--- src/rtl/jtag_pkg.sv ---
// jtag_pkg: shared types and constants for the JTAG TAP target.
//   tap_state_t : 16 TAP states with IEEE 1149.1 encoding
//   OP_*        : instruction opcodes (IDCODE, USER, BYPASS)
//   USER_W      : USER data register width
//   tap_next()  : TAP next-state function
package jtag_pkg;

  typedef enum logic [3:0] {
    EXIT2_DR         = 4'h0,
    EXIT1_DR         = 4'h1,
    SHIFT_DR         = 4'h2,
    PAUSE_DR         = 4'h3,
    SELECT_IR        = 4'h4,
    UPDATE_DR        = 4'h5,
    CAPTURE_DR       = 4'h6,
    SELECT_DR        = 4'h7,
    EXIT2_IR         = 4'h8,
    EXIT1_IR         = 4'h9,
    SHIFT_IR         = 4'hA,
    PAUSE_IR         = 4'hB,
    RUN_IDLE         = 4'hC,
    UPDATE_IR        = 4'hD,
    CAPTURE_IR       = 4'hE,
    TEST_LOGIC_RESET = 4'hF
  } tap_state_t;

  typedef enum logic [1:0] {SEL_BYPASS, SEL_IDCODE, SEL_USER} dr_sel_t;

  localparam logic [3:0] OP_IDCODE = 4'h1;
  localparam logic [3:0] OP_USER   = 4'h2;
  localparam logic [3:0] OP_BYPASS = 4'hF;
  localparam int         USER_W    = 8;
  localparam int         IDCODE_W  = 32;

  function automatic tap_state_t tap_next(tap_state_t s, logic tms);
    case (s)
      TEST_LOGIC_RESET: return tms ? TEST_LOGIC_RESET : RUN_IDLE;
      RUN_IDLE:         return tms ? SELECT_DR : RUN_IDLE;
      SELECT_DR:        return tms ? SELECT_IR : CAPTURE_DR;
      SELECT_IR:        return tms ? TEST_LOGIC_RESET : CAPTURE_IR;
      CAPTURE_DR:       return tms ? EXIT1_DR : SHIFT_DR;
      SHIFT_DR:         return tms ? EXIT1_DR : SHIFT_DR;
      EXIT1_DR:         return tms ? UPDATE_DR : PAUSE_DR;
      PAUSE_DR:         return tms ? EXIT2_DR : PAUSE_DR;
      EXIT2_DR:         return tms ? UPDATE_DR : SHIFT_DR;
      UPDATE_DR:        return tms ? SELECT_DR : RUN_IDLE;
      CAPTURE_IR:       return tms ? EXIT1_IR : SHIFT_IR;
      SHIFT_IR:         return tms ? EXIT1_IR : SHIFT_IR;
      EXIT1_IR:         return tms ? UPDATE_IR : PAUSE_IR;
      PAUSE_IR:         return tms ? EXIT2_IR : PAUSE_IR;
      EXIT2_IR:         return tms ? UPDATE_IR : SHIFT_IR;
      UPDATE_IR:        return tms ? SELECT_DR : RUN_IDLE;
      default:          return TEST_LOGIC_RESET;
    endcase
  endfunction

endpackage

--- src/rtl/jtag_tap_target_if.sv ---
// jtag_tap_target_if: JTAG pin bundle.
//   TCK/TMS/TDI : master -> target, asynchronous to the target clock
//   TDO/tdo_oe  : target -> master
interface jtag_tap_target_if;
  logic TCK;
  logic TMS;
  logic TDI;
  logic TDO;
  logic tdo_oe;

  modport master (output TCK, TMS, TDI, input  TDO, tdo_oe);
  modport slave  (input  TCK, TMS, TDI, output TDO, tdo_oe);
endinterface

--- src/rtl/jtag_sync.sv ---
// jtag_sync: single-bit STAGES-flop synchronizer, cleared on reset.
//   clk, rst_n : system clock, async active-low reset
//   d          : asynchronous input
//   q          : synchronized output (STAGES clk latency)
module jtag_sync #(
  parameter int STAGES = 2
) (
  input  logic clk,
  input  logic rst_n,
  input  logic d,
  output logic q
);

  logic [STAGES-1:0] ff;

  always_ff @(posedge clk or negedge rst_n) begin
    if (!rst_n) begin
      ff <= '0;
    end else begin
      ff[0] <= d;
      for (int i = 1; i < STAGES; i++) ff[i] <= ff[i-1];
    end
  end

  assign q = ff[STAGES-1];

endmodule

--- src/rtl/jtag_tap_target.sv ---
// jtag_tap_target: IEEE 1149.1 TAP target oversampled on the system clock.
//   clk, rst_n  : system clock, async active-low reset
//   jtag        : TCK/TMS/TDI in, TDO/tdo_oe out (tdo_oe high in Shift-IR/DR)
//   tap_state   : current TAP state (IEEE encoding)
//   user_dr     : last value committed to the 8-bit USER register
//   user_update : one-clk pulse when user_dr is written
// Instructions: IDCODE (32b), USER (8b), anything else BYPASS (1b).
module jtag_tap_target
  import jtag_pkg::*;
#(
  parameter int          IR_LEN      = 4,
  parameter logic [31:0] IDCODE_VAL  = 32'h1BADC0DF,
  parameter int          SYNC_STAGES = 2
) (
  input  logic              clk,
  input  logic              rst_n,
  jtag_tap_target_if.slave  jtag,
  output logic [3:0]        tap_state,
  output logic [USER_W-1:0] user_dr,
  output logic              user_update
);

  // pin synchronizers: lane 0 TCK, lane 1 TMS, lane 2 TDI
  logic [2:0] pin_raw, pin_s;
  assign pin_raw = {jtag.TDI, jtag.TMS, jtag.TCK};

  for (genvar g = 0; g < 3; g++) begin : g_sync
    jtag_sync #(.STAGES(SYNC_STAGES)) u_sync (
      .clk   (clk),
      .rst_n (rst_n),
      .d     (pin_raw[g]),
      .q     (pin_s[g])
    );
  end

  logic tck_s, tms_s, tdi_s;
  assign tck_s = pin_s[0];
  assign tms_s = pin_s[1];
  assign tdi_s = pin_s[2];

  // vld_pipe tracks when the synchronizer output holds a real pin sample
  // rather than its reset value. Edges are only accepted once TCK has been
  // genuinely seen low, so a TCK held high across reset release is not a rise.
  logic [SYNC_STAGES-1:0] vld_pipe;
  logic                   armed, tck_d;
  logic                   rise, fall;

  always_ff @(posedge clk or negedge rst_n) begin
    if (!rst_n) begin
      vld_pipe <= '0;
      armed    <= 1'b0;
      tck_d    <= 1'b0;
    end else begin
      vld_pipe[0] <= 1'b1;
      for (int i = 1; i < SYNC_STAGES; i++) vld_pipe[i] <= vld_pipe[i-1];
      armed <= armed | (vld_pipe[SYNC_STAGES-1] & ~tck_s);
      tck_d <= tck_s;
    end
  end

  assign rise = armed &  tck_s & ~tck_d;
  assign fall = armed & ~tck_s &  tck_d;

  tap_state_t          state;
  logic [IR_LEN-1:0]   ir, ir_sh;
  logic [IDCODE_W-1:0] id_sh;
  logic [USER_W-1:0]   usr_sh;
  logic                byp_sh, tdo_q;
  dr_sel_t             dr_sel;
  logic                dr_lsb;

  always_comb begin
    dr_sel = SEL_BYPASS;
    case (ir)
      IR_LEN'(OP_IDCODE): dr_sel = SEL_IDCODE;
      IR_LEN'(OP_USER):   dr_sel = SEL_USER;
      IR_LEN'(OP_BYPASS): dr_sel = SEL_BYPASS;
      default:            dr_sel = SEL_BYPASS;
    endcase
  end

  always_comb begin
    dr_lsb = byp_sh;
    case (dr_sel)
      SEL_IDCODE: dr_lsb = id_sh[0];
      SEL_USER:   dr_lsb = usr_sh[0];
      default:    dr_lsb = byp_sh;
    endcase
  end

  // Capture/shift act on TCK rise in the state being left; TDO and the
  // update actions act on TCK fall in the state just entered.
  always_ff @(posedge clk or negedge rst_n) begin
    if (!rst_n) begin
      state       <= TEST_LOGIC_RESET;
      ir          <= IR_LEN'(OP_IDCODE);
      ir_sh       <= '0;
      id_sh       <= '0;
      usr_sh      <= '0;
      byp_sh      <= 1'b0;
      user_dr     <= '0;
      user_update <= 1'b0;
      tdo_q       <= 1'b0;
    end else begin
      user_update <= 1'b0;
      if (rise) begin
        case (state)
          TEST_LOGIC_RESET: ir <= IR_LEN'(OP_IDCODE);
          CAPTURE_IR:       ir_sh <= IR_LEN'(1);  // {zeros, 2'b01}
          SHIFT_IR:         ir_sh <= {tdi_s, ir_sh[IR_LEN-1:1]};
          CAPTURE_DR: begin
            case (dr_sel)
              SEL_IDCODE: id_sh  <= IDCODE_VAL;
              SEL_USER:   usr_sh <= user_dr;
              default:    byp_sh <= 1'b0;
            endcase
          end
          SHIFT_DR: begin
            case (dr_sel)
              SEL_IDCODE: id_sh  <= {tdi_s, id_sh[IDCODE_W-1:1]};
              SEL_USER:   usr_sh <= {tdi_s, usr_sh[USER_W-1:1]};
              default:    byp_sh <= tdi_s;
            endcase
          end
          default: ;
        endcase
        state <= tap_next(state, tms_s);
      end
      if (fall) begin
        tdo_q <= 1'b0;
        case (state)
          SHIFT_IR:  tdo_q <= ir_sh[0];
          SHIFT_DR:  tdo_q <= dr_lsb;
          UPDATE_IR: ir <= ir_sh;
          UPDATE_DR: begin
            if (dr_sel == SEL_USER) begin
              user_dr     <= usr_sh;
              user_update <= 1'b1;
            end
          end
          default: ;
        endcase
      end
    end
  end

  assign tap_state   = state;
  assign jtag.TDO    = tdo_q;
  assign jtag.tdo_oe = (state == SHIFT_IR) || (state == SHIFT_DR);

endmodule

--- src/flat_wrapper.sv ---
// flat-port wrapper written by rule: the top's interface ports become plain ports
module jtag_tap_target_flat import jtag_pkg::*;
#(
  parameter int          IR_LEN      = 4,
  parameter logic [31:0] IDCODE_VAL  = 32'h1BADC0DF,
  parameter int          SYNC_STAGES = 2
)
  (clk, rst_n, tap_state, user_dr, user_update, jtag_TCK, jtag_TMS, jtag_TDI, jtag_TDO, jtag_tdo_oe);
  jtag_tap_target_if jtag_i ();
  input  logic clk;
  input  logic rst_n;
  output logic [3:0] tap_state;
  output logic [USER_W-1:0] user_dr;
  output logic user_update;
  input wire logic [$bits(jtag_i.TCK)-1:0] jtag_TCK;
  input wire logic [$bits(jtag_i.TMS)-1:0] jtag_TMS;
  input wire logic [$bits(jtag_i.TDI)-1:0] jtag_TDI;
  output wire logic [$bits(jtag_i.TDO)-1:0] jtag_TDO;
  output wire logic [$bits(jtag_i.tdo_oe)-1:0] jtag_tdo_oe;
  assign jtag_i.TCK = jtag_TCK;
  assign jtag_i.TMS = jtag_TMS;
  assign jtag_i.TDI = jtag_TDI;
  assign jtag_TDO = jtag_i.TDO;
  assign jtag_tdo_oe = jtag_i.tdo_oe;
  jtag_tap_target #(.IR_LEN(IR_LEN), .IDCODE_VAL(IDCODE_VAL), .SYNC_STAGES(SYNC_STAGES)) u_core (.clk(clk), .rst_n(rst_n), .jtag(jtag_i), .tap_state(tap_state), .user_dr(user_dr), .user_update(user_update));
endmodule
--- config.mk ---
export PLATFORM = ihp-sg13g2
export DESIGN_NAME = jtag_tap_target_flat
export DESIGN_NICKNAME = d
export VERILOG_FILES = /design/src/rtl/jtag_pkg.sv /design/src/rtl/jtag_tap_target_if.sv /design/src/rtl/jtag_sync.sv /design/src/rtl/jtag_tap_target.sv /design/src/flat_wrapper.sv
export SDC_FILE = /design/constraint.sdc
export NUM_CORES = 1
export LEC_CHECK = 0
export BUFFER_PORTS_ARGS = -buffer_cell sg13g2_buf_2
export CAP_MARGIN = 10
export CORE_MARGIN = 22
export CORE_UTILIZATION = 53
export DETAILED_ROUTE_END_ITERATION = 6
export GPL_ROUTABILITY_DRIVEN = 0
export PLACE_DENSITY_LB_ADDON = 0.3
export RECOVER_POWER = 50
export SLEW_MARGIN = 25
export SYNTH_ARGS = -nofsm -noshare
export SYNTH_HDL_FRONTEND = slang
export SYNTH_SLANG_ARGS = --single-unit
--- constraint.sdc ---
create_clock -name clk -period 1.19 [get_ports clk]
set_clock_uncertainty 0.1 [all_clocks]
set_input_delay 0.238 -clock clk [delete_from_list [all_inputs] [get_ports clk]]
set_output_delay 0.238 -clock clk [all_outputs]
set_load 0.01 [all_outputs]
==> Word-level counts from Yosys, hierarchy flattened <==
Cells that the tools add are included.
{ "classes": {"addsub": 0, "n_mul": 0, "n_div": 0, "n_lt_le_gt_ge": 0, "eq_ne": 25, "shifts": 0, "n_mux": 33, "bitwise": 8, "n_reduce_logical": 13} }
{ "ops": {"columns": ["operator", "count"], "rows": [
  ["32-bit 2-to-1 mux", 2],
  ["32-bit one-hot mux with 2 select lines", 1],
  ["4-bit one-hot mux with 12 select lines", 1],
  ["4-bit equality test, second input constant", 8],
  ["4-bit 2-to-1 mux", 5],
  ["4-bit by 3-bit equality test with 1-bit output, second input constant", 4],
  ["8-bit 2-to-1 mux", 2],
  ["8-bit one-hot mux with 2 select lines", 1],
  ["4-bit by 2-bit equality test with 1-bit output, second input constant", 3],
  ["2-bit 2-to-1 mux", 6],
  ["3-bit 2-to-1 mux", 4],
  ["4-bit AND reduction", 3],
  ["4-bit by 1-bit equality test with 1-bit output, second input constant", 2],
  ["4-bit one-hot mux with 2 select lines", 1],
  ["1-bit 2-to-1 mux", 6],
  ["2-bit by 1-bit inequality test with 1-bit output, second input constant", 3],
  ["2-bit inequality test, second input constant", 3],
  ["1-bit one-hot mux with 2 select lines", 3],
  ["2-bit OR reduction", 3],
  ["1-bit bitwise AND", 5],
  ["4-bit zero test", 1],
  ["2-bit one-hot mux with 2 select lines", 1],
  ["2-bit nonzero test", 2],
  ["3-bit AND reduction", 1],
  ["other kinds (7)", 8]
]} }
{ "word_totals": {"ff_bits": 73, "latchBits": 0, "mem_bits_rw": 0, "rom_bits": 0, "input_bits": 5, "out_inout_bits": 15, "wordCells": 94, "mem_count": 0} }

==> Longest topological paths before layout <==
Gate-level depths: netlist (run 1).
{ "logic_depth": {"word_depth": 6, "mapped_depth": 8, "depth_no_buf": 4} }

==> Modules after synthesis <==
Synthesis (run 1) repeated with hierarchy kept, for this count alone.
{ "hier_totals": {"cells_unflattened": 301, "hier_area_um2": 5945.6} }
{ "by_module_without_submodules": {"columns": ["mod", "n_inst", "cells_per_inst", "area_each_um2", "seq_area_each_um2"], "rows": [
  ["jtag_tap_target", 1, 295, 5651.6, 3282.2],
  ["jtag_sync", 3, 2, 98.0, 98.0]
]} }

==> Worst setup path after synthesis (run 1) <==
OpenSTA, ideal clock, no wires.
{ "synth_path": {"kind": "register -> register", "startpoint": "register u_core.state[1], in the netlist u_core.tap_state[1]", "endpoint": "register u_core.usr_sh[6]", "setup_ps": 122, "t_arrival_ps": 910, "required_time_ps": 968, "setup_slack_ps": 58, "path_stages_with_launch": 7, "path_buffers": 2, "period_less_slack_ps": 1132, "path_cell_list": "dfrbpq_1 nand3b_1 or2_1 buf_8 buf_16 mux2_1 mux2_1"} }
{ "synth_via": {"elab_chain_len": 3, "elab_cells_between_ends": 7, "classes_between": "eq/ne: 4; mux: 1; reduce/logical: 2"} }
{ "synth_lines": {"columns": ["element", "line_no", "rtl"], "rows": [
  ["start: declaration", "jtag_tap_target.sv:64", "tap_state_t state;"],
  ["start signal: assignment", "jtag_tap_target.sv:127", "state <= tap_next(state, tms_s);"],
  ["4-bit by 2-bit equality test with 1-bit output or 4-bit by 3-bit equality test with 1-bit output (tied branches)", null, null],
  ["2-bit by 1-bit inequality test with 1-bit output (no source line) or 2-bit nonzero test (tied branches)", null, null],
  ["4-bit AND reduction (no source line)", null, null],
  ["end signal: assignment", "jtag_tap_target.sv:114", "SEL_USER: usr_sh <= user_dr;"],
  ["end signal: assignment", "jtag_tap_target.sv:121", "SEL_USER: usr_sh <= {tdi_s, usr_sh[USER_W-1:1]};"],
  ["end: declaration", "jtag_tap_target.sv:67", "logic [USER_W-1:0] usr_sh;"]
]} }
Parallel ways exist; a longest one is shown, timed or not.
A chain may end at the register's enable or synchronous reset.

==> Worst setup path in the final report (run 1) <==
{ "layout_path": {"startpoint": "register u_core.state[1], in the netlist u_core.tap_state[1]", "endpoint": "output port jtag_tdo_oe"} }
{ "layout_via": {"elab_chain_len": 2, "elab_cells_between_ends": 3, "classes_between": "eq/ne: 2; reduce/logical: 1"} }
{ "layout_lines": {"columns": ["element", "line_no", "rtl"], "rows": [
  ["4-bit equality test or 4-bit by 2-bit equality test with 1-bit output (tied branches)", "jtag_tap_target.sv:149", "assign jtag.tdo_oe = (state == SHIFT_IR) || (state == SHIFT_DR);"],
  ["1-bit logical OR (*)", "jtag_tap_target.sv:149", null],
  ["end: declaration", "flat_wrapper.sv:19", "output wire logic [$bits(jtag_i.tdo_oe)-1:0] jtag_tdo_oe;"]
]} }
Every way passes the cells marked *; elsewhere a longest branch is shown, timed or not.

==> implementation parameters, run 1 <==
Parameter                              Value

Logic synthesis
  Post-Synthesis Net Count    310
  Largest cells by area after synthesis    sg13g2_dfrbpq_1 (61%), sg13g2_o21ai_1 (10%), sg13g2_mux2_1 (8.3%), sg13g2_inv_1 (4.3%), sg13g2_nand3_1 (3.1%)
  Number of library cell types mapped by synthesis    27
  Simple logic cell fraction of the synthesized area    9.550%
  Synth Register Bits    between 70 and 80
  Fraction of synthesized cell area taken by the top area cell type    60.72%
  Synthesized-area fraction occupied by xor and xnor cells    0%
  Number of warnings issued by yosys    1
  Mean instance size in the synthesized netlist    19.31 µm²
  Cell type contributing the most total cell area after synthesis    sg13g2_dfrbpq_1
  Sequential element share of the synthesized area    60.72%
  Number of instances in the synthesized netlist    305
  Combinational family with the most area after synthesis    compound AO/OA/AOI/OAI gates
  Post-synthesis mux area share    ~8.3%
  Compound-cell area share of the yosys netlist    about an eighth
  Post-synthesis cell area    5890 µm²

Drt
  Amount of wire on Metal3 after detailed routing    ~4200 µm
  Routed wire length per instance    roughly 23 µm
  First-pass iteration count of the detailed router    4
  DR WL Metal4    211 µm
  Total wirelength of the detailed-routed design    ~9500 µm
  Post-detailed-route count of antenna-violating nets    0
  Initial DRC count    178
  Total routed wire length on the Metal2 layer    5136 µm
  Vias    2,393
  Via count normalized by instance count    5.837
  # DRC    0

STA
  Final clock period utilization by the worst path    103.0%
  Slew @ Worst Pin    218.0 ps
  Setup-failing EPs final    8
  Worst slew slack as a fraction of its limit    91.31%
  Setup repair after global routing missed its margin    yes
  Total negative slack    -76.27 ps
  Hold Violations, Final    0
  Number of max-fanout violations in the final report    1
  Final worst slack    -36.21 ps
  Worst hold-check slack    94.82 ps
  Peak Freq    815.5 MHz
  Min Tclk post-route    1226 ps
  Number of pins exceeding their max-slew limit in the final report    0

Run
  Number of violations of the max-capacitance limit    0

Setup path
  Source of the worst register-to-register timing path    u_core.ir[1]$_DFF_PN0_
  Top cell family by delay on the critical path    buffers and inverters
  Library cell contributing the largest single delay on the critical path    sg13g2_dfrbpq_2
  Endpoint required time on the critical path    850 ps
  Buffers and inverters on the worst path    3
  Critical path type    register to output port
  Crit start category    register
  Worst-case reg-to-reg path depth    6
  Worst R2R End    u_core.user_dr[4]$_DFFE_PN0P_
  Critical path endpoint category    output port
  Worst setup slack for register-to-register paths    -10 ps
  Critical-path cell list    nand3b_1 -> buf_2 -> inv_4 -> buf_8
  Worst Path Arrival    890 ps
  Largest fanout on the critical path    4
  Delay of the slowest critical-path stage    200 ps

Layout
  Design area    7111 µm²
  Fillcell total    495
  Seq. cell area    3587 µm²
  Count of nets after finishing    between 400 and 500
  Area used by multi-input combinational logic    1804 µm²
  Cell Count, Final, Fillers Out    around 400
  Relative area change from synthesis to final layout    20.73%
  Number of diodes    0
  Share of final-layout standard cells stronger than drive strength 1    19.27%

Floorplan
  Die outline width    around 150 µm
  # rows    27
  Number of top-level design ports    20
  Core area    around 11,000 µm²
  Initial Utilization    between 50% and 60%
  Total Die Area    22,320 µm²
  Tap cell instance count    0
  Chip Height    approximately 150 µm

Global routing
  Overflow left after global routing    0
  GRT Metal2 Usage    between 10 and 15%
  Global Route Usage Sum    5.992%
  Metal3 GRT Util    9.901%
  Largest net degree at the start of global routing    17
  Busiest metal layer after global routing    Metal2
  Antenna violations before repair    0
  First-pass GRT wire length    14,840 µm
  Via count of the first global-routing pass    2,439
  Metal4 usage    0.04207%

Worst hold path
  Min-Delay Path Depth    0
  Min-Delay Endpoint    u_core.g_sync[2].u_sync.ff[1]$_DFF_PN0_
  Hold/Removal Path Class    register to register
  Startpoint of the lowest-slack hold path    u_core.g_sync[2].u_sync.ff[0]$_DFF_PN0_

Placement
  Inst Count DP    roughly 360
  Worst setup slack before clock tree synthesis    between 0.06 and 0.07 ps
  Sum of net half-perimeters after detailed placement    6439 µm
  Count of buffers inserted at the top-level ports    19
  Area of placed instances    about 6300 µm²

Status
  Outcome    finished with violations
  Violated checks    max-fanout violations, negative setup slack

Clock network
  Num Clock Sinks    73
  Clock Path Buffers    2
  Reg clk slew, reported paths    30 ps
  Master cell of the clock root buffer    sg13g2_buf_4
  CTS H-tree lvls    4
  Later-pin clock latency in the skew report    330 ps
  Total CTS buffers    17
  Clock tree from TritonCTS    built

Pwr
  Pwr per Cell Area    959.1 nW/µm²
  Leak pwr    between 200 and 300 nW
  Maximum resistive drop on vdd    0.01011 V
-- registers in the layout, indices dropped and copies added, names as in the netlist --
register	flops
u_core.armed	1
u_core.user_update	1
u_core.byp_sh	1
u_core.jtag.TDO	1
u_core.user_dr	8
u_core.tck_d	1
u_core.ir_sh	4
u_core.g_sync.u_sync.ff	6
u_core.id_sh	32
u_core.vld_pipe	2
u_core.tap_state	4
u_core.usr_sh	8
u_core.ir	4
-- metal layers --
metal / part of all wire, % / vias to the layer above
Metal1: - / 1289
Metal5: 0 / -
Metal4: 2.2 / 0
Metal3: 44 / 55
Metal2: 54 / 1049
-- timing repair --
item / in CTS / in global routing
hold buffers: 3 / 0
resized for setup: 17 / 23
setup buffers: 6 / 15
setup endpoints to repair: 16 / 61
endpoints found under the hold margin: 3 / 0
pin swaps: 2 / 6
-- synthesized netlist by cell type --
cell type	count
sg13g2_a22oi_1	2
sg13g2_mux2_1	27
sg13g2_buf_16	1
sg13g2_buf_4	2
sg13g2_or2_1	1
sg13g2_inv_2	1
sg13g2_inv_1	47
sg13g2_and3_1	3
sg13g2_and2_1	4
sg13g2_a221oi_1	1
sg13g2_nand3_1	20
sg13g2_o21ai_1	68
sg13g2_nor4_1	4
sg13g2_a21oi_1	3
sg13g2_and4_1	3
sg13g2_nand2_1	7
sg13g2_buf_2	9
sg13g2_a21o_1	3
sg13g2_buf_8	4
sg13g2_nor2b_1	5
sg13g2_nand2b_1	1
sg13g2_nand3b_1	3
sg13g2_nor2_1	8
sg13g2_buf_1	3
sg13g2_tiehi	1
sg13g2_dfrbpq_1	73
sg13g2_nor3_1	1
-- cell type report --
cell class              count  area share (%)
flip-flops and latches     73           50.45
inverters                  48           4.006
multi-input cells         164           25.36
repair buffers            100           14.03
clock buffers              17           5.512
tie cells                   1          0.1021
clock inverters             7          0.5359
-- where the power goes --
| part | internal [mW] | switching [mW] |
|---|---|---|
| registers | 3.84 | 0.172 |
| clock network | 1.03 | 0.651 |
| logic | 0.563 | 0.563 |
-- cells in the final DEF (no fill, tap or decap), types with 4 or more instances in the layout --
cell	count
sg13g2_o21ai_1	68
sg13g2_dfrbpq_1	67
sg13g2_inv_1	52
sg13g2_buf_1	51
sg13g2_buf_2	33
sg13g2_mux2_1	27
sg13g2_buf_8	26
sg13g2_nand3_1	20
sg13g2_nor2_1	7
sg13g2_nand2_1	7
sg13g2_dfrbpq_2	6
sg13g2_nor2b_1	4
sg13g2_buf_4	4
-- through the flow --
stage	utilization, %	total power, mW
finish	66.28	6.820
global route	66.28	7.071
CTS	64.55	6.643
detailed placement	59.07	4.856
global placement	59.07	4.835
floorplan	-	4.581
-- kinds of logic (layout without fill, tap and decap cells) --
logic type             count (synthesis)  count (layout)
other                                  1               1
and+or+nand+nor                       60              60
AOI/OAI and AO/OA                     77              77
muxes                                 27              27
buffers and inverters                 67             172
DFF                                   73              73
-- worst max-delay path by stage --
| stage | from | to | depth (start not counted) |
|---|---|---|---|
| detailed placement | u_core.ir[2]$_DFF_PN0_ | u_core.id_sh[20]$_DFFE_PN0P_ | 6 |
| global placement | u_core.ir[1]$_DFF_PN0_ | u_core.user_dr[6]$_DFFE_PN0P_ | 6 |
| CTS | u_core.tap_state[1]$_DFFE_PN1P_ | jtag_tdo_oe | 4 |
| global route | u_core.tap_state[1]$_DFFE_PN1P_ | jtag_tdo_oe | 4 |
| floorplan | u_core.tap_state[1]$_DFFE_PN1P_ | u_core.usr_sh[6]$_DFFE_PN0P_ | 6 |
| finish | u_core.tap_state[1]$_DFFE_PN1P_ | jtag_tdo_oe | 4 |
No activity file was read; power rests on OpenSTA's default activity.
==> inputs of run 2 (changes only) <==
ABC_AREA = 1   (was unset)
SLEW_MARGIN = 10   (was 25)
==> implementation parameters, run 2 <==
Parameter                              Value

Clock network
  Master cell of the clock root buffer    sg13g2_buf_4
  Num Clock Sinks    73
  Clock tree from TritonCTS    built
  Total CTS buffers    17
  Later-pin clock latency in the skew report    340 ps
  Reg clk slew, reported paths    30 ps
  CTS H-tree lvls    4
  Clock Path Buffers    2

Logic synthesis
  Largest cells by area after synthesis    sg13g2_dfrbpq_1 (62%), sg13g2_o21ai_1 (12%), sg13g2_nand2_1 (8.7%), sg13g2_inv_1 (4.7%), sg13g2_nor2_1 (2.5%)
  Cell type contributing the most total cell area after synthesis    sg13g2_dfrbpq_1
  Number of library cell types mapped by synthesis    20
  Number of warnings issued by yosys    1
  Mean instance size in the synthesized netlist    16.76 µm²
  Fraction of synthesized cell area taken by the top area cell type    62.04%
  Post-synth top flop    sg13g2_dfrbpq_1
  Most common cell in the netlist    sg13g2_o21ai_1
  Sequential element share of the synthesized area    62.04%
  Post-synthesis cell area    roughly 5800 µm²
  Commonest cells in the netlist    sg13g2_o21ai_1 (79), sg13g2_dfrbpq_1 (73), sg13g2_nand2_1 (69)
  Post-Synthesis Net Count    349
  Number of instances in the synthesized netlist    344
  Synth Register Bits    73

Layout
  Count of nets after finishing    440
  End-of-flow core utilization    66.79%
  Most frequent cells in the layout    sg13g2_o21ai_1 (79), sg13g2_dfrbpq_1 (69), sg13g2_nand2_1 (66)
  Fillcell total    499
  Most common library cell in the layout ignoring fill and taps    sg13g2_o21ai_1
  Number of diodes    0
  Reg with most FFs    u_core.id_sh
  Max reg flops    32
  Share of final-layout standard cells stronger than drive strength 1    20.23%
  Regs by FF count    u_core.id_sh x32, u_core.user_dr x8, u_core.usr_sh x8
  Relative area change from synthesis to final layout    23.17%

Floorplan
  Number of top-level design ports    20
  Core area    10,630 µm²
  Chip Height    148.3 µm
  Total Die Area    21,990 µm²
  Die outline width    148.3 µm
  Tap cell instance count    0
  Initial Utilization    54.22%
  # rows    27

Placement
  Sum of net half-perimeters after detailed placement    between 6000 and 7000 µm
  Count of buffers inserted at the top-level ports    19

Setup path
  Delay of the slowest critical-path stage    190 ps
  Library cell contributing the largest single delay on the critical path    sg13g2_dfrbpq_1
  Crit-path most repeated cell    sg13g2_inv_2
  Critical path type    register to output port
  Critical-path cell list    inv_2 -> nor2_2 -> nand2_2 -> inv_2 -> buf_8
  Critical path endpoint category    output port
  Worst Path Arrival    830 ps
  Crit start category    register
  Endpoint required time on the critical path    850 ps
  Largest fanout on the critical path    3

STA
  Number of max-fanout violations in the final report    1
  Setup repair after global routing missed its margin    yes
  Number of pins exceeding their max-slew limit in the final report    0
  Peak Freq    859.6 MHz
  Hold Violations, Final    0
  Final clock period utilization by the worst path    97.76%
  Total negative slack    0 ps
  Setup-failing EPs final    0
  Worst slew slack as a fraction of its limit    around nine tenths
  Slew @ Worst Pin    225.1 ps
  Min Tclk post-route    1163 ps

Status
  Outcome    finished with violations
  Violated checks    max-fanout violations

Global routing
  Largest net degree at the start of global routing    17
  Antenna violations before repair    0
  Global Route Usage Sum    6.064%
  Overflow left after global routing    0
  First-pass GRT wire length    14,620 µm
  Via count of the first global-routing pass    2,536

Drt
  Initial DRC count    134
  Routed wire length per instance    20.60 µm
  Vias    2,528
  Post-detailed-route count of antenna-violating nets    0
  Via count normalized by instance count    5.745
  Top sig layer    Metal4
  Total wirelength of the detailed-routed design    9062 µm
  First-pass iteration count of the detailed router    4
  Total routed wire length on the Metal2 layer    4876 µm
  DR WL Metal4    275 µm
  # DRC    0
  Amount of wire on Metal3 after detailed routing    3910 µm

Pwr
  Total power    approximately 7.0 mW
  Pwr per Cell Area    988.9 nW/µm²
  Maximum resistive drop on vdd    0.01763 V
  Leak pwr    272.1 nW

Worst hold path
  Hold/Removal Path Class    register to register

Run
  Number of violations of the max-capacitance limit    0
[run 2: logic make-up after synthesis]
family,synth area share (%)
AO/OA/AOI/OAI,15.05
other,0.1259
buffers and inverters,7.995
flip-flops,62.04
AND/OR/NAND/NOR,14.79
[run 2: timing repair]
item                                    CTS  global route
hold endpoints to repair                  3             0
setup buffers                             1             7
pin swaps                                 1            11
gates resized for setup                  10            41
endpoints found under the setup margin   25            63
hold buffers                              3             0
[run 2: critical path: cells and delay by family, from the launching register on]
family	cells	cell delay, ps
simple gates	2	140
flops	1	190
buf+inv	3	160
[run 2: worst paths after layout]
check                                                         from                                       to  slack, ps  cells past startpoint
setup / recovery                   u_core.tap_state[0]$_DFFE_PN1P_                              jtag_tdo_oe         30                      5
min in group asynchronous                                    rst_n            u_core.user_dr[4]$_DFFE_PN0P_        230                      2
setup reg to reg           u_core.g_sync[0].u_sync.ff[1]$_DFF_PN0_             u_core.id_sh[25]$_DFFE_PN0P_         50                      8
hold / removal             u_core.g_sync[2].u_sync.ff[0]$_DFF_PN0_  u_core.g_sync[2].u_sync.ff[1]$_DFF_PN0_         90                      0
hold reg to reg            u_core.g_sync[2].u_sync.ff[0]$_DFF_PN0_  u_core.g_sync[2].u_sync.ff[1]$_DFF_PN0_         90                      0
max in group asynchronous                                    rst_n              u_core.ir_sh[0]$_DFFE_PN0P_        390                      3
[run 2: metal layers]
metal | vias to the layer above | global-route usage [%]
Metal1 | 1360 | -
Metal2 | 1105 | 16.05
Metal3 | 63 | 9.073
Metal4 | 0 | 0
Metal5 | - | 0
[run 2: per-stage QoR]
stage	setup slack, ps	hold slack, ps	cell area [µm²]	cells
floorplan	27.18	83.58	5764	344
global placement	21.23	84.30	6341	405
detailed placement	-18.40	85.59	6341	405
CTS	-3.258	95.73	6853	433
global route	-26.89	97.50	7100	440
finish	26.71	93.82	7100	440
[run 2: power breakdown]
group | switching, mW | internal [mW]
Clock | 0.647 | 1.03
Combinational | 0.647 | 0.558
Sequential | 0.180 | 3.96
[run 2: final cells by class]
cell class	instances	area [µm²]	area share [%]
Sequential cell	73	3583	50.47
Tie cell	1	7.258	0.1022
Multi-Input combinational cell	205	1758	24.76
Inverter	53	310.3	4.370
Clock inverter	7	38.10	0.5367
Timing Repair Buffer	84	1011	14.23
Clock buffer	17	391.9	5.520
==> inputs of run 3 (changes only) <==
PLACE_DENSITY_LB_ADDON = 0.08   (was 0.3)
==> implementation parameters, run 3 (same netlist as run 2, synthesis figures left out) <==
Parameter                              Value

Global routing
  Via count of the first global-routing pass    2,472
  Antenna violations before repair    0
  First-pass GRT wire length    14,830 µm
  Global Route Usage Sum    roughly 6%
  Overflow left after global routing    0
  Largest net degree at the start of global routing    17

Setup path
  Crit start category    register
  Endpoint required time on the critical path    about 850 ps
  Largest fanout on the critical path    3
  Critical path type    register to output port
  Worst Path Arrival    840 ps
  Critical path endpoint category    output port

Layout
  Relative area change from synthesis to final layout    24.43%
  Max reg flops    32
  Share of final-layout standard cells stronger than drive strength 1    22.81%
  Area used by multi-input combinational logic    1800 µm²
  Most common library cell in the layout ignoring fill and taps    sg13g2_o21ai_1
  Design area    approximately 7200 µm²
  Regs by FF count    u_core.id_sh x32, u_core.user_dr x8, u_core.usr_sh x8
  Cell Count, Final, Fillers Out    434
  Fillcell total    520
  Reg with most FFs    u_core.id_sh
  Number of diodes    0
  Most frequent cells in the layout    sg13g2_o21ai_1 (79), sg13g2_dfrbpq_1 (69), sg13g2_nand2_1 (66)
  Seq. cell area    3583 µm²
  Count of nets after finishing    434

Worst hold path
  Hold/Removal Path Class    register to register

Floorplan
  Die outline width    between 100 and 150 µm
  Core area    10,630 µm²
  Tap cell instance count    0
  Chip Height    around 150 µm
  Number of top-level design ports    20
  Initial Utilization    54.22%
  # rows    27
  Total Die Area    around 22,000 µm²

Drt
  Routed wire length per instance    21.46 µm
  Via count normalized by instance count    5.744
  First-pass iteration count of the detailed router    4
  Total routed wire length on the Metal2 layer    5236 µm
  DR WL Metal4    between 100 and 150 µm
  Initial DRC count    97
  Post-detailed-route count of antenna-violating nets    0
  Amount of wire on Metal3 after detailed routing    3932 µm
  Total wirelength of the detailed-routed design    9314 µm
  # DRC    0
  Vias    ~2,500

Placement
  Area of placed instances    6309 µm²
  Count of buffers inserted at the top-level ports    19
  Inst Count DP    404
  Worst setup slack before clock tree synthesis    0.2777 ps
  Sum of net half-perimeters after detailed placement    approximately 6600 µm

Run
  Number of violations of the max-capacitance limit    0

STA
  Slew @ Worst Pin    270.4 ps
  Final clock period utilization by the worst path    98.67%
  Min Tclk post-route    approximately 1200 ps
  Worst hold-check slack    93.00 ps
  Setup repair after global routing missed its margin    yes
  Worst slew slack as a fraction of its limit    89.22%
  Setup-failing EPs final    0
  Number of pins exceeding their max-slew limit in the final report    0
  Final worst slack    roughly 16 ps
  Hold Violations, Final    0
  Peak Freq    851.7 MHz
  Number of max-fanout violations in the final report    1

Clock network
  Clock Path Buffers    2
  Total CTS buffers    17
  Reg clk slew, reported paths    30 ps
  Later-pin clock latency in the skew report    340 ps
  Num Clock Sinks    73
  Clock tree from TritonCTS    built
  CTS H-tree lvls    4
  Master cell of the clock root buffer    sg13g2_buf_4

Pwr
  Total power    6.943 mW
  Pwr per Cell Area    968.0 nW/µm²
  Maximum resistive drop on vdd    about 0.014 V
  Leak pwr    266.1 nW

Status
  Violated checks    max-fanout violations
  Outcome    finished with violations
==> run 3: cell type report <==
cell class                 count  share of cell area (%)
sequential                    73                   49.96
multi-input combinational    205                   25.09
timing repair buffer          78                   14.57
clock buffer                  17                   5.464
inverter                      53                   4.275
clock inverter                 7                  0.5312
tie                            1                  0.1012
==> run 3: power by group <==
part	switching, mW	internal [mW]	total (mW)
clock network	0.657	1.03	1.69
logic	0.624	0.495	1.12
registers	0.181	3.96	4.14
total	1.46	5.48	6.94
==> run 3: stage by stage <==
step           utilization [%]  setup TNS (ps)
2_1_floorplan                -               0
3_3_place_gp             59.34               0
3_5_place_dp             59.34               0
4_1_cts                  64.16               0
5_1_grt                  67.47           -1403
6_report                 67.47               0
==> run 3: path summary, 6_finish.rpt <==
check | cells past startpoint | slack, ps | to | start
worst min-delay path | 0 | 90 | u_core.g_sync[2].u_sync.ff[1]$_DFF_PN0_ | u_core.g_sync[2].u_sync.ff[0]$_DFF_PN0_
worst max-delay path | 5 | 20 | jtag_tdo_oe | u_core.tap_state[0]$_DFFE_PN1P_
min in group asynchronous | 1 | 200 | u_core.ir_sh[0]$_DFFE_PN0P_ | rst_n
worst max register to register | 8 | 30 | u_core.id_sh[3]$_DFFE_PN0P_ | u_core.g_sync[0].u_sync.ff[1]$_DFF_PN0_
max in group asynchronous | 3 | 330 | u_core.g_sync[2].u_sync.ff[0]$_DFF_PN0_ | rst_n
worst min register to register | 0 | 90 | u_core.g_sync[2].u_sync.ff[1]$_DFF_PN0_ | u_core.g_sync[2].u_sync.ff[0]$_DFF_PN0_
==> run 3: routing by layer <==
metal	part of all wire, %	vias up	GRT usage, %
Metal5	0	-	0
Metal4	1.6	0	0.1490
Metal3	42	43	9.444
Metal2	56	1106	15.48
Metal1	-	1344	-
==> run 3: what timing repair did <==
action / in CTS / in global routing
setup buffers: 1 / 4
hold buffers: 3 / 0
resized for setup: 9 / 49
endpoints found under the hold margin: 3 / 0
setup endpoints to repair: 4 / 59
pin swaps: 3 / 8
==> run 3: worst max-delay path, stage by stage, from the launching register on <==
cell and delay, ps:
sg13g2_dfrbpq_1 190, sg13g2_inv_2 40, sg13g2_nor2_2 80, sg13g2_nand2_2 80, sg13g2_inv_4 40, sg13g2_buf_8 70
